`config.mk`:
```
export PLATFORM = asap7
export DESIGN_NAME = cache_ctrl
export DESIGN_NICKNAME = d
export VERILOG_FILES = /design/src/rtl/cache_pkg.sv /design/src/rtl/cache_ctrl_sat_counter.sv /design/src/rtl/cache_ctrl.sv
export SDC_FILE = /design/constraint.sdc
export NUM_CORES = 1
export LEC_CHECK = 0
export ABC_AREA = 1
export BUFFER_PORTS_ARGS = -buffer_cell BUFx2_ASAP7_75t_R
export CELL_PAD_IN_SITES_DETAIL_PLACEMENT = 0
export CELL_PAD_IN_SITES_GLOBAL_PLACEMENT = 1
export CORE_MARGIN = 1
export CORE_UTILIZATION = 40
export CORNER = TC
export CTS_CLUSTER_DIAMETER = 5
export DETAILED_ROUTE_END_ITERATION = 10
export PLACE_DENSITY = 0.87
export SYNTH_ARGS = -nofsm -noshare
export SYNTH_HDL_FRONTEND = slang
export SYNTH_SLANG_ARGS = --single-unit
```
`constraint.sdc`:
```
# times in ps, capacitances in fF
create_clock -name clk -period 900 [get_ports clk]
set_input_delay 90 -clock clk [delete_from_list [all_inputs] [get_ports clk]]
set_output_delay 90 -clock clk [all_outputs]
set_load 10 [all_outputs]
```
`src/rtl/cache_pkg.sv`:
```
// Shared types and address helpers for the direct-mapped cache sequencing controller.
package cache_pkg;

  typedef enum logic [2:0] {
    S_IDLE    = 3'd0,
    S_LOOKUP  = 3'd1,
    S_MEM_REQ = 3'd2,
    S_REFILL  = 3'd3,
    S_RESPOND = 3'd4
  } state_t;

  localparam int BYTE_OFF_W         = 2;
  localparam int DEF_WORDS_PER_LINE = 4;
  localparam int WORD_OFF_W         = $clog2(DEF_WORDS_PER_LINE);

  // Clears the byte and word offset bits, leaving the line-aligned address.
  function automatic logic [63:0] line_base(input logic [63:0] addr, input int word_off_w);
    logic [63:0] mask;
    mask = ~((64'd1 << (word_off_w + BYTE_OFF_W)) - 64'd1);
    return addr & mask;
  endfunction

endpackage

```
`src/rtl/cache_ctrl_sat_counter.sv`:
```
// Saturating up-counter used for the hit and miss statistics.
module sat_counter #(
  parameter int CNT_W = 16
) (
  input  logic             clk,
  input  logic             rst,
  input  logic             inc,
  output logic [CNT_W-1:0] count
);

  logic [CNT_W-1:0] cnt_q;
  logic [CNT_W-1:0] cnt_d;

  // Next count: hold once all-ones is reached.
  always_comb begin
    cnt_d = cnt_q;
    if (inc && (cnt_q != {CNT_W{1'b1}})) begin
      cnt_d = cnt_q + CNT_W'(1'b1);
    end else begin
      cnt_d = cnt_q;
    end
  end

  // Count register.
  always_ff @(posedge clk or posedge rst) begin
    if (rst) begin
      cnt_q <= {CNT_W{1'b0}};
    end else begin
      cnt_q <= cnt_d;
    end
  end

  assign count = cnt_q;

endmodule

```
`src/rtl/cache_ctrl.sv`:
```
// Read-only sequencing controller for a direct-mapped cache: lookup, line refill
// from memory on a miss, single-cycle response pulse, saturating hit/miss stats.
module cache_ctrl
  import cache_pkg::*;
#(
  parameter int ADDR_W         = 32,
  parameter int DATA_W         = 32,
  parameter int WORDS_PER_LINE = 4,
  parameter int CNT_W          = 16
) (
  input  logic              clk,
  input  logic              rst,
  input  logic              cpu_req_valid,
  output logic              cpu_req_ready,
  input  logic [ADDR_W-1:0] cpu_addr,
  output logic              cpu_resp_valid,
  output logic [DATA_W-1:0] cpu_resp_data,
  output logic              cpu_resp_hit,
  output logic [ADDR_W-1:0] cache_addr,
  input  logic              cache_hit,
  input  logic [DATA_W-1:0] cache_rdata,
  output logic              cache_fill_we,
  output logic [DATA_W-1:0] cache_fill_data,
  output logic              cache_fill_last,
  output logic              mem_req_valid,
  input  logic              mem_req_ready,
  output logic [ADDR_W-1:0] mem_req_addr,
  input  logic              mem_rvalid,
  input  logic [DATA_W-1:0] mem_rdata,
  output logic [CNT_W-1:0]  hit_count,
  output logic [CNT_W-1:0]  miss_count
);

  localparam int                WOFF_W    = $clog2(WORDS_PER_LINE);
  localparam logic [WOFF_W-1:0] LAST_BEAT = WOFF_W'(WORDS_PER_LINE - 1);
  localparam logic [ADDR_W-1:0] WORD_STEP = ADDR_W'(3'd4);

  state_t            state_q, state_d;
  logic [ADDR_W-1:0] addr_q, addr_d;
  logic [ADDR_W-1:0] cache_addr_q, cache_addr_d;
  logic [ADDR_W-1:0] mem_req_addr_q, mem_req_addr_d;
  logic              mem_req_valid_q, mem_req_valid_d;
  logic [WOFF_W-1:0] beat_q, beat_d;
  logic              req_ready_q, req_ready_d;
  logic              resp_valid_q, resp_valid_d;
  logic              resp_hit_q, resp_hit_d;
  logic [DATA_W-1:0] resp_data_q, resp_data_d;

  logic [WOFF_W-1:0] word_off_s;
  logic [ADDR_W-1:0] line_base_s;
  logic              fill_we_s;
  logic              hit_inc_s;
  logic              miss_inc_s;

  assign word_off_s  = addr_q[BYTE_OFF_W +: WOFF_W];
  assign line_base_s = ADDR_W'(line_base(64'(addr_q), WOFF_W));

  // Fill strobe and data track the memory beat in the same cycle so the write lands at cache_addr.
  assign fill_we_s       = (state_q == S_REFILL) && mem_rvalid;
  assign cache_fill_we   = fill_we_s;
  assign cache_fill_last = fill_we_s && (beat_q == LAST_BEAT);
  assign cache_fill_data = fill_we_s ? mem_rdata : {DATA_W{1'b0}};

  assign hit_inc_s  = (state_q == S_LOOKUP) && cache_hit;
  assign miss_inc_s = (state_q == S_LOOKUP) && !cache_hit;

  // Next-state and next-output computation for the request sequencer.
  always_comb begin
    state_d         = state_q;
    addr_d          = addr_q;
    cache_addr_d    = cache_addr_q;
    mem_req_addr_d  = mem_req_addr_q;
    mem_req_valid_d = mem_req_valid_q;
    beat_d          = beat_q;
    req_ready_d     = req_ready_q;
    resp_valid_d    = 1'b0;
    resp_hit_d      = resp_hit_q;
    resp_data_d     = resp_data_q;
    case (state_q)
      S_IDLE: begin
        req_ready_d = 1'b1;
        if (cpu_req_valid) begin
          addr_d       = cpu_addr;
          cache_addr_d = cpu_addr;
          req_ready_d  = 1'b0;
          state_d      = S_LOOKUP;
        end else begin
          state_d = S_IDLE;
        end
      end
      S_LOOKUP: begin
        if (cache_hit) begin
          resp_data_d  = cache_rdata;
          resp_hit_d   = 1'b1;
          resp_valid_d = 1'b1;
          state_d      = S_RESPOND;
        end else begin
          mem_req_valid_d = 1'b1;
          mem_req_addr_d  = line_base_s;
          state_d         = S_MEM_REQ;
        end
      end
      S_MEM_REQ: begin
        if (mem_req_ready) begin
          mem_req_valid_d = 1'b0;
          beat_d          = {WOFF_W{1'b0}};
          cache_addr_d    = line_base_s;
          state_d         = S_REFILL;
        end else begin
          state_d = S_MEM_REQ;
        end
      end
      S_REFILL: begin
        if (mem_rvalid) begin
          if (beat_q == word_off_s) begin
            resp_data_d = mem_rdata;
          end else begin
            resp_data_d = resp_data_q;
          end
          if (beat_q == LAST_BEAT) begin
            resp_hit_d   = 1'b0;
            resp_valid_d = 1'b1;
            cache_addr_d = addr_q;
            state_d      = S_RESPOND;
          end else begin
            beat_d       = beat_q + WOFF_W'(1'b1);
            cache_addr_d = cache_addr_q + WORD_STEP;
          end
        end else begin
          state_d = S_REFILL;
        end
      end
      S_RESPOND: begin
        req_ready_d = 1'b1;
        state_d     = S_IDLE;
      end
      default: begin
        mem_req_valid_d = 1'b0;
        req_ready_d     = 1'b1;
        state_d         = S_IDLE;
      end
    endcase
  end

  // Sequencer state and registered outputs.
  always_ff @(posedge clk or posedge rst) begin
    if (rst) begin
      state_q         <= S_IDLE;
      addr_q          <= {ADDR_W{1'b0}};
      cache_addr_q    <= {ADDR_W{1'b0}};
      mem_req_addr_q  <= {ADDR_W{1'b0}};
      mem_req_valid_q <= 1'b0;
      beat_q          <= {WOFF_W{1'b0}};
      req_ready_q     <= 1'b1;
      resp_valid_q    <= 1'b0;
      resp_hit_q      <= 1'b0;
      resp_data_q     <= {DATA_W{1'b0}};
    end else begin
      state_q         <= state_d;
      addr_q          <= addr_d;
      cache_addr_q    <= cache_addr_d;
      mem_req_addr_q  <= mem_req_addr_d;
      mem_req_valid_q <= mem_req_valid_d;
      beat_q          <= beat_d;
      req_ready_q     <= req_ready_d;
      resp_valid_q    <= resp_valid_d;
      resp_hit_q      <= resp_hit_d;
      resp_data_q     <= resp_data_d;
    end
  end

  assign cpu_req_ready  = req_ready_q;
  assign cpu_resp_valid = resp_valid_q;
  assign cpu_resp_data  = resp_data_q;
  assign cpu_resp_hit   = resp_hit_q;
  assign cache_addr     = cache_addr_q;
  assign mem_req_valid  = mem_req_valid_q;
  assign mem_req_addr   = mem_req_addr_q;

  sat_counter #(.CNT_W(CNT_W)) u_hit_cnt (
    .clk   (clk),
    .rst   (rst),
    .inc   (hit_inc_s),
    .count (hit_count)
  );

  sat_counter #(.CNT_W(CNT_W)) u_miss_cnt (
    .clk   (clk),
    .rst   (rst),
    .inc   (miss_inc_s),
    .count (miss_count)
  );

endmodule
```
==> flow_summary_export.csv, run 1 <==
group,metric,value,unit
run_status,status,"complete, no violations",
cts,clk_pin_slew_worst_paths,18,ps
final_layout,layout_common_cells,"BUFx2, INVx1, DFFASRHQNx1, TIEHIx1, AO21x1",
cts,cts_root_buf,"BUFx4",
cts,cts-buffers-inserted,17,
hold_path,min_from,"cpu_addr[20]",
floorplan,initial_core_util,40.6,%
worst_setup_path,slowest_delay,130,ps
timing,slew_viol_final,0,
power_and_ir_drop,pwr-share-comb,61.1,%
worst_setup_path,crit_arrival,705,ps
timing,holdWs,22.8,ps
place,port-buffer-count,263,
place,hpwl,2.65,mm
timing,finClkSkew,6.57,ps
worst_setup_path,crit_start,"state_q[0]$_DFFE_PP0P_",
final_layout,final_common_cell,"BUFx2",
yosys,synth_area,147,sq um
final_layout,final_cell_count_no_fill,1649,
place,post_dp_cell_area,172,sq um
worst_setup_path,r2r_slack,273,ps
worst_setup_path,required,978,ps
yosys,yosys_warnings,1,
detailed_routing,firstDrtPassIters,4,
timing,layout_setup_ws,273,ps
timing,hold_viol,0,
worst_setup_path,critPathBufInv,2,
cts,cts_hold_buf,0,
yosys,ys_types,41,
floorplan,dieArea,448,sq um
job,drv_cap,0,
timing,max_freq,1590,MHz
floorplan,io_pins,268,
detailed_routing,vias_per_cell,6.83,
worst_setup_path,path_class,"reg -> reg",
place,post-place-ws,284,ps
power_and_ir_drop,p_leak,0.122,uW
power_and_ir_drop,powerDensity,8530,nW/um^2
cts,cts_resized,0,
detailed_routing,route.detailed.drc,0,
detailed_routing,vias,11300,
global_routing,first_global_vias,10300,
global_routing,grt_max_degree,101,
worst_setup_path,critical-path-slowest-cell,"INVx1",
power_and_ir_drop,ir_drop,2.13,mV
power_and_ir_drop,switching_share,52.3,%
worst_setup_path,reg2reg_depth,7,
floorplan,design.core.area,361,sq um
place,dp_cells,1618,
worst_setup_path,crit_family,"simple AND/OR/NAND/NOR gates",
worst_setup_path,setup.worst_path.start_class,"register",
timing,max_slew.worst_pin.slew,287,ps
detailed_routing,drtIter0Drc,250,
final_layout,syn2layout_area_growth,20.9,%
worst_setup_path,path_cells,"INVx2 > AND3x1 > AND2x2 > INVx1 > NOR2x2 > NAND2x1 > OAI21x1",
power_and_ir_drop,seqPwrFrac,27.0,%
place,globalplace.congestion,0.565,
yosys,ys_seq_area_share,42.6,%
global_routing,grt-ovfl-total,0,
yosys,netlist_instances,1107,
global_routing,grt_pass1_wl,5.48,mm
final_layout,final_nets,1599,
worst_setup_path,cp_max_fo,36,
timing,finalSetupViolations,0,
hold_path,holdPathEnd,"addr_q[20]$_DFFE_PP0P_",
floorplan,dieWidth,21.2,um
timing,rsz0062_at_grt,"false",
timing,relSlewSlack,10.4,%
worst_setup_path,r2r_start,"state_q[0]$_DFFE_PP0P_",
worst_setup_path,end_kind,"register",
timing,fin_tns_setup,0,ps
cts,h-tree-depth,4,
cts,cts_num_sinks,165,
cts,clock_latency,88,ps
yosys,avgSynthCellArea,0.133,sq um
floorplan,die_h,21.2,um
timing,period_minus_slack,627,ps
detailed_routing,wl_per_cell,2.16,um
hold_path,holdPathStages,2,
cts,clk_path_buf_depth,2,
cts,cts_tree,"built",
worst_setup_path,worstReg2RegEnd,"u_miss_cnt.count[2]$_DFFE_PP0P_",
power_and_ir_drop,p_int,721,uW
timing,fin_crit_sh,69.7,%
detailed_routing,ant_nets,0,
final_layout,layout-drive-gt1-share,27.5,%
global_routing,grt_usage,9.58,%
power_and_ir_drop,pwr-share-clk,12.0,%
cts,postCtsSetupRepairBufs,0,
floorplan,rows,70,
final_layout,fin_area,177,sq um
final_layout,diodes,0,
yosys,yosys_register_bits,165,
detailed_routing,routed_wl,3.57,mm
worst_setup_path,cp.depth,7,
hold_path,hp-class,"in -> reg",
power_and_ir_drop,power_switching,791,uW
-- per-layer routing --
layer,vias up,GRT usage (%),wire length (um)
M7,-,0,0
M6,0,0,0
M5,0,3.61,190
M4,186,3.54,407
M3,776,18.1,1650
M2,6120,22.1,1320
M1,4186,-,-
-- synthesized netlist by cell type, drive strengths merged --
cell	number	area (sq um)
AOI22	7	1.02
TIEHI	1	0.0437
OAI21	50	5.83
AOI21	29	3.38
AND3	142	12.4
AO22	8	1.05
XNOR2	3	0.481
OA22	1	0.146
INV	189	8.47
AND2	23	2.01
AOI211	1	0.175
AOI221	9	1.84
AND4	4	0.408
OA21	18	1.84
OA31	1	0.219
OR4	4	0.408
BUF	66	5.66
TIELO	1	0.0437
NOR2	109	10.1
XOR2	24	3.86
OAI22	4	0.583
AO32	2	0.233
NAND2	75	7.55
NOR3	6	1.22
OR2	1	0.0875
AO21	145	12.7
NAND3	5	1.06
OA211	1	0.117
DFFASRHQN	165	62.5
AO221	2	0.292
OR3	11	0.962
-- metrics by stage --
stage	total power [uW]	utilization, %
finish	1510	49.1
global placement	1330	47.7
floorplan	1210	-
detailed placement	1340	47.7
global route	1560	49.1
CTS	1520	49.1
-- state kept, by name, summed over array words and instances, names as in the netlist, 2 cells and up --
name	count
state_q	3
beat_q	2
u_miss_cnt.count	16
cache_addr	32
mem_req_addr	28
addr_q	32
u_hit_cnt.count	16
cpu_resp_data	32
-- power by group through the flow --
stage	combinational (uW)	clock (uW)	sequential (uW)
6_report	924	181	408
5_1_grt	961	190	414
4_1_cts	929	184	409
3_5_place_dp	927	0	413
3_3_place_gp	920	0	412
2_1_floorplan	801	0	406
-- worst max-delay path by stage --
stage,end,slack [ps]
after floorplan,cpu_req_ready$_DFFE_PP1N_,183
after global placement,u_miss_cnt.count[5]$_DFFE_PP0P_,292
after detailed placement,u_miss_cnt.count[2]$_DFFE_PP0P_,284
after CTS,u_miss_cnt.count[3]$_DFFE_PP0P_,278
after global routing,u_miss_cnt.count[3]$_DFFE_PP0P_,239
final,u_miss_cnt.count[2]$_DFFE_PP0P_,273
-- final cells by class --
class,count,area [sq um]
Multi-Input combinational cell,685,70.0
Sequential cell,165,62.5
Tap cell,140,4.08
Clock inverter,10,1.11
Timing Repair Buffer,270,19.9
Inverter,189,8.51
Clock buffer,21,3.89
Tie cell,169,7.39
Fill cell,1997,184
-- logic make-up (layout without fill, tap and decap cells) --
logic type	Yosys count	in the layout	share of synthesized area (%)
DFF	165	165	42.6
other	2	169	0.0596
xor gates and xnor gates	27	27	2.96
and+or+nand+nor	380	380	24.7
AOI/OAI and AO/OA	278	278	20.0
buffers and inverters	255	490	9.63
-- worst register-to-register path, stage delays in order (launching register included) --
cell and delay, ps:
DFFASRHQNx1 75, INVx2 52, AND3x1 106, AND2x2 72, INVx1 132, NOR2x2 119
NAND2x1 46, OAI21x1 16
(Power assumes the default switching activity.)
==> inputs of run 2 (changes only) <==
--- a/config.mk
+++ b/config.mk
@@ -5,16 +5,16 @@
 export SDC_FILE = /design/constraint.sdc
 export NUM_CORES = 1
 export LEC_CHECK = 0
-export ABC_AREA = 1
+export ABC_AREA = 0
 export BUFFER_PORTS_ARGS = -buffer_cell BUFx2_ASAP7_75t_R
 export CELL_PAD_IN_SITES_DETAIL_PLACEMENT = 0
 export CELL_PAD_IN_SITES_GLOBAL_PLACEMENT = 1
 export CORE_MARGIN = 1
-export CORE_UTILIZATION = 40
+export CORE_UTILIZATION = 39
 export CORNER = TC
 export CTS_CLUSTER_DIAMETER = 5
 export DETAILED_ROUTE_END_ITERATION = 10
-export PLACE_DENSITY = 0.87
+export PLACE_DENSITY = 0.89
 export SYNTH_ARGS = -nofsm -noshare
 export SYNTH_HDL_FRONTEND = slang
 export SYNTH_SLANG_ARGS = --single-unit
==> constraint.sdc (replaced) <==
# times in ps, capacitances in fF
create_clock -name clk -period 540 [get_ports clk]
set_input_delay 54 -clock clk [delete_from_list [all_inputs] [get_ports clk]]
set_output_delay 54 -clock clk [all_outputs]
set_load 10 [all_outputs]
==> run 2 against run 1 <==
  * Worst hold slack worse by 18 ps
  * Cell count is 4.7% lower
  * Worst setup slack worse by 200 ps
  * Clock power is 77% higher
  * Synthesized cell count is 10% lower
  * Die area is 4.3% lower
  * Clock-buffer cell count is 3 higher
  * First-iteration DRC count is 16% lower
  * Critical path type is now reg -> out
==> flow_summary_export.csv, run 2 <==
group,metric,value,unit
run_status,status,"complete, no violations",
timing,max_freq,2130,MHz
detailed_routing,ant_nets,0,
global_routing,grt_max_degree,79,
global_routing,grt_pass1_wl,5.12,mm
timing,hold_viol,0,
place,post-place-ws,128,ps
cts,cts_root_buf,"BUFx4",
yosys,avgSynthCellArea,0.137,sq um
power_and_ir_drop,ir_drop,4.47,mV
yosys,async_flop_share,100,%
place,port-buffer-count,263,
timing,fin_tns_setup,0,ps
final_layout,layout_common_cells,"BUFx2, DFFASRHQNx1, TIEHIx1",
detailed_routing,wl_per_cell,2.11,um
timing,finalSetupViolations,0,
detailed_routing,firstDrtPassIters,4,
floorplan,design.core.area,342,sq um
timing,layout_setup_ws,69.9,ps
global_routing,grt-ovfl-total,0,
cts,clk_pin_slew_worst_paths,20,ps
cts,postCtsSetupRepairBufs,0,
yosys,synth_commonest_cells,"DFFASRHQNx1, INVx1, OA21x2",
final_layout,final_nets,1524,
cts,clock_latency,89,ps
place,hpwl,2.45,mm
power_and_ir_drop,powerDensity,14200,nW/um^2
yosys,ys_seq_area_share,45.9,%
worst_setup_path,path_class,"reg -> out",
timing,rsz0062_at_grt,"false",
detailed_routing,vias,10900,
worst_setup_path,end_kind,"output port",
global_routing,grt_usage,9.26,%
power_and_ir_drop,p_leak,0.121,uW
floorplan,initial_core_util,39.9,%
final_layout,layout-drive-gt1-share,39.7,%
timing,period_minus_slack,470,ps
yosys,synth_top_cells_by_area,"DFFASRHQNx1, OA21x2, NAND2x1",
worst_setup_path,crit_arrival,416,ps
timing,relSlewSlack,32.1,%
detailed_routing,routed_wl,3.31,mm
floorplan,dieWidth,20.7,um
cts,cts_num_sinks,165,
worst_setup_path,setup.worst_path.start_class,"register",
final_layout,diodes,0,
yosys,synth_area,136,sq um
yosys,yosys_register_bits,165,
timing,max_slew.worst_pin.slew,217,ps
timing,fin_crit_sh,87.1,%
yosys,synth_most_common_cell,"DFFASRHQNx1",
detailed_routing,route.detailed.drc,0,
job,drv_cap,0,
yosys,yosysTopAreaCell,"DFFASRHQNx1",
yosys,yosys_warnings,1,
timing,finClkSkew,7.27,ps
floorplan,rows,68,
detailed_routing,vias_per_cell,6.91,
detailed_routing,drtIter0Drc,209,
floorplan,dieArea,428,sq um
yosys,synthFlopType,"DFFASRHQNx1",
yosys,yosys.area.top_type_share,45.9,%
global_routing,first_global_vias,9878,
cts,clk_path_buf_depth,2,
yosys,netlist_instances,995,
timing,slew_viol_final,0,
cts,cts_tree,"built",
cts,cts_hold_buf,33,
cts,cts_resized,0,
cts,cts-buffers-inserted,17,
floorplan,die_h,20.7,um
final_layout,syn2layout_area_growth,25.2,%
yosys,ys_types,39,
final_layout,fillers,1852,
floorplan,io_pins,268,
cts,h-tree-depth,4,
place,globalplace.congestion,0.566,
hold_path,hp-class,"in -> reg",
worst_setup_path,required,486,ps
worst_setup_path,cp_max_fo,72,
final_layout,final_common_cell,"BUFx2",
run 2: cell count changes after synthesis, moves of 26 or more:
| cell | change |
|---|---|
| NOR2x1 | -90 |
| OA21x2 | +92 |
| OR3x1 | +30 |
| AO21x1 | -85 |
| NAND2x1 | +40 |
| AND3x1 | -101 |
| OAI21x1 | -26 |
run 2: cell families after synthesis:
kind of cell           count (synthesis)  synth area share (%)
other                                  2                0.0642
AO/OA/AOI/OAI                        269                  21.8
buffers and inverters                225                  8.88
AND/OR/NAND/NOR                      312                  20.8
XOR/XNOR                              22                  2.59
flip-flops                           165                  45.9
run 2: stage by stage:
step	power [uW]	hold slack [ps]	instance area, sq um	cells	utilization, %
2_1_floorplan	1880	55.1	144	1162	-
3_3_place_gp	2100	58.1	163	1506	47.7
3_5_place_dp	2110	57.9	163	1506	47.7
4_1_cts	2430	4.15	171	1571	49.9
5_1_grt	2500	0.632	171	1571	49.9
6_report	2430	5.04	171	1571	49.9
run 2: path summary, 6_finish.rpt:
path,endpoint,start,slack [ps],cells after the start
max,cache_fill_data[12],state_q[0]$_DFFE_PP0P_,70,5
min,addr_q[6]$_DFFE_PP0P_,cpu_addr[6],5,3
max reg2reg,cpu_resp_data[25]$_DFFE_PP0P_,state_q[1]$_DFFE_PP0P_,123,6
min reg2reg,cpu_resp_hit$_DFFE_PP0P_,cpu_resp_hit$_DFFE_PP0P_,58,1
max in group asynchronous,addr_q[16]$_DFFE_PP0P_,rst,384,4
min in group asynchronous,cpu_resp_data[22]$_DFFE_PP0P_,rst,15,3
run 2: cell type report:
| class | count | area [sq um] | share of cell area [%] |
|---|---|---|---|
| multi-input cells | 603 | 61.6 | 36.1 |
| clock buffers | 24 | 4.48 | 2.62 |
| flip-flops and latches | 165 | 62.5 | 36.7 |
| tie cells | 169 | 7.39 | 4.33 |
| inverters | 158 | 6.97 | 4.08 |
| well taps | 136 | 3.97 | 2.32 |
| clock inverters | 8 | 0.758 | 0.444 |
| repair buffers | 308 | 22.9 | 13.4 |
run 2: worst max-delay path, cell delays in order (launching register included):
cell and delay, ps:
DFFASRHQNx1 107, INVx1 45, AND3x1 39, BUFx6f 49
AND3x1 35, BUFx2 38
run 2: power by group:
group	total [uW]	leakage (uW)	switching (uW)	internal [uW]
sequential	729	0.0302	142	587
clock	321	0.00749	144	176
combinational	1380	0.0833	883	495
total	2430	0.121	1170	1260
run 2: layer usage:
layer,global-route usage (%),vias up,wire [um]
M1,-,4012,-
M2,21.1,5891,1210
M3,18.0,780,1570
M4,3.06,180,361
M5,3.44,0,166
M6,0,0,0
M7,0,-,0
==> inputs of run 3 (changes only) <==
--- a/config.mk
+++ b/config.mk
@@ -17,4 +17,6 @@
 export PLACE_DENSITY = 0.89
 export SYNTH_ARGS = -nofsm -noshare
 export SYNTH_HDL_FRONTEND = slang
+export SYNTH_HIERARCHICAL = 1
+export SYNTH_MINIMUM_KEEP_SIZE = 0
 export SYNTH_SLANG_ARGS = --single-unit
==> run 3 against run 2 <==
  * Combinational power grew 9%
  * Register-to-register slack lost 27 ps
  * Sequential power grew 2.9%
  * Area after synthesis grew 1.5%
  * Clock-buffer cell count shrank 7
  * Maximum frequency shrank 6.9%
  * Critical endpoint is now cache_fill_data[20]
  * Largest power group unchanged
==> flow_summary_export.csv, run 3 <==
group,metric,value,unit
place,port-buffer-count,263,
final_layout,final_common_cell,"BUFx2",
detailed_routing,route.detailed.drc,0,
worst_setup_path,critical-path-slowest-cell,"DFFASRHQNx1",
cts,cts-buffers-inserted,17,
power_and_ir_drop,power_switching,1280,uW
yosys,yosys_register_bits,165,
final_layout,syn2layout_area_growth,26.0,%
timing,finClkSkew,6.21,ps
final_layout,diodes,0,
floorplan,initial_core_util,39.5,%
cts,clock_latency,88,ps
cts,clk_path_buf_depth,2,
final_layout,layout_common_cells,"BUFx2, INVx1, DFFASRHQNx1, TIEHIx1, OA21x2",
timing,finalSetupViolations,0,
final_layout,multi_input_area,63.1,sq um
place,hpwl,2.60,mm
global_routing,grt-ovfl-total,0,
floorplan,die_h,20.8,um
timing,relSlewSlack,31.0,%
detailed_routing,vias_per_cell,6.84,
detailed_routing,wl_per_cell,2.16,um
floorplan,rows,69,
cts,postCtsSetupRepairBufs,0,
yosys,async_flop_share,100,%
timing,fin_crit_sh,93.5,%
power_and_ir_drop,p_leak,0.124,uW
yosys,netlist_instances,1017,
floorplan,dieWidth,20.8,um
timing,rsz0062_at_grt,"false",
power_and_ir_drop,p_int,1290,uW
yosys,avgSynthCellArea,0.136,sq um
run_status,status,"complete, no violations",
power_and_ir_drop,seqPwrFrac,29.1,%
detailed_routing,vias,10900,
place,dp_cells,1533,
timing,slew_viol_final,0,
cts,cts_num_sinks,165,
power_and_ir_drop,switching_share,49.8,%
cts,clk_pin_slew_worst_paths,19,ps
power_and_ir_drop,powerDensity,14800,nW/um^2
worst_setup_path,setup.worst_path.start_class,"register",
detailed_routing,wl_m3,1.68,mm
yosys,synth_commonest_cells,"INVx1, DFFASRHQNx1, OA21x2",
detailed_routing,drtIter0Drc,278,
worst_setup_path,path_class,"reg -> out",
cts,h-tree-depth,4,
final_layout,final_nets,1550,
worst_setup_path,required,486,ps
place,globalplace.congestion,0.559,
timing,layout_setup_ws,35.3,ps
worst_setup_path,slowest_delay,97,ps
timing,period_minus_slack,505,ps
yosys,synth_area,138,sq um
place,post-place-ws,117,ps
cts,cts_root_buf,"BUFx4",
detailed_routing,drt-m2-wl,1.25,mm
power_and_ir_drop,pwr-share-comb,58.3,%
timing,max_freq,1980,MHz
yosys,synth_most_common_cell,"INVx1",
global_routing,grt_max_degree,75,
worst_setup_path,path_cells,"INVx1 > OR4x1 > INVx2 > BUFx3 > AND2x2 > BUFx2",
detailed_routing,wl_m4,352,um
yosys,yosysTopAreaCell,"DFFASRHQNx1",
final_layout,layout-drive-gt1-share,42.4,%
yosys,ys_seq_area_share,45.2,%
final_layout,final_cell_count_no_fill,1599,
cts,cts_hold_buf,31,
timing,max_slew.worst_pin.slew,221,ps
detailed_routing,firstDrtPassIters,4,
detailed_routing,routed_wl,3.45,mm
yosys,synth_top_cells_by_area,"DFFASRHQNx1, OA21x2, NAND2x1",
timing,hold_viol,0,
floorplan,dieArea,434,sq um
cts,cts_tree,"built",
detailed_routing,ant_nets,0,
hold_path,hp-class,"in -> async",
cts,cts_resized,0,
yosys,synthFlopType,"DFFASRHQNx1",
worst_setup_path,end_kind,"output port",
yosys,yosys_warnings,34,
job,drv_cap,0,
yosys,ys_types,39,
floorplan,io_pins,268,
final_layout,register_area,62.5,sq um
yosys,yosys.area.top_type_share,45.2,%
floorplan,design.core.area,350,sq um
power_and_ir_drop,pwr-share-clk,12.6,%
worst_setup_path,crit_arrival,451,ps
timing,fin_tns_setup,0,ps
global_routing,first_global_vias,10100,
global_routing,grt_usage,9.50,%
power_and_ir_drop,ir_drop,3.68,mV
worst_setup_path,cp_max_fo,34,
final_layout,fillers,1839,
global_routing,grt_pass1_wl,5.25,mm
run 3: power by group through the flow:
stage               Combinational, uW  Sequential (uW)  Clock (uW)
floorplan                        1290              720           0
CTS                              1510              749         326
global route                     1560              761         338
global placement                 1490              756           0
finish                           1500              750         324
detailed placement               1500              757           0
run 3: final cells by class:
cell class	count	share of cell area, %
inverter	170	4.30
timing repair buffer	309	13.1
tap	138	2.31
tie	169	4.24
clock buffer	17	1.93
clock inverter	15	1.96
multi-input combinational	616	36.2
sequential	165	35.9
run 3: cells by family (layout without fill, tap and decap cells):
group,count (synthesis),after routing,synth area share (%)
flip-flops,165,165,45.2
buffers and inverters,232,511,9.02
other,4,169,0.126
XOR/XNOR,27,27,3.19
AO/OA/AOI/OAI,261,261,20.6
AND/OR/NAND/NOR,328,328,21.8
run 3: final timing paths:
check	startpoint	to	slack, ps	depth (start not counted)
min in group clk	cpu_addr[13]	addr_q[13]$_DFFE_PP0P_	5	3
worst max register to register	state_q[2]$_DFFE_PP0P_	cpu_resp_data[24]$_DFFE_PP0P_	96	8
worst min register to register	u_miss_cnt/count[15]$_DFFE_PP0P_	u_miss_cnt/count[15]$_DFFE_PP0P_	60	1
max in group asynchronous	rst	cache_addr[2]$_DFFE_PP0P_	395	4
worst min-delay path	rst	mem_req_addr[6]$_DFFE_PP0P_	1	3
worst max-delay path	state_q[2]$_DFFE_PP0P_	cache_fill_data[20]	35	6
run 3: critical path: cells and delay by family (launching register included):
kind | cells | cell delay, ps
and+or+nand+nor | 2 | 108
DFF | 1 | 97
buffers and inverters | 4 | 138
run 3: routing by layer:
layer,vias up,GRT usage [%],share of wire [%]
M1,4039,-,-
M2,5928,21.8,36
M3,773,19.1,49
M4,202,2.90,10
M5,0,2.85,5.0
M6,0,0,0
M7,-,0,0
run 3: per-stage QoR:
| step | utilization (%) | instance area, sq um | hold WS [ps] | power (uW) |
|---|---|---|---|---|
| detailed placement | 47.1 | 165 | 60.2 | 2250 |
| floorplan | - | 146 | 56.3 | 2010 |
| CTS | 49.7 | 174 | 0.260 | 2580 |
| finish | 49.8 | 174 | 1.38 | 2580 |
| global route | 49.8 | 174 | 0.0682 | 2660 |
| global placement | 47.1 | 165 | 58.5 | 2240 |
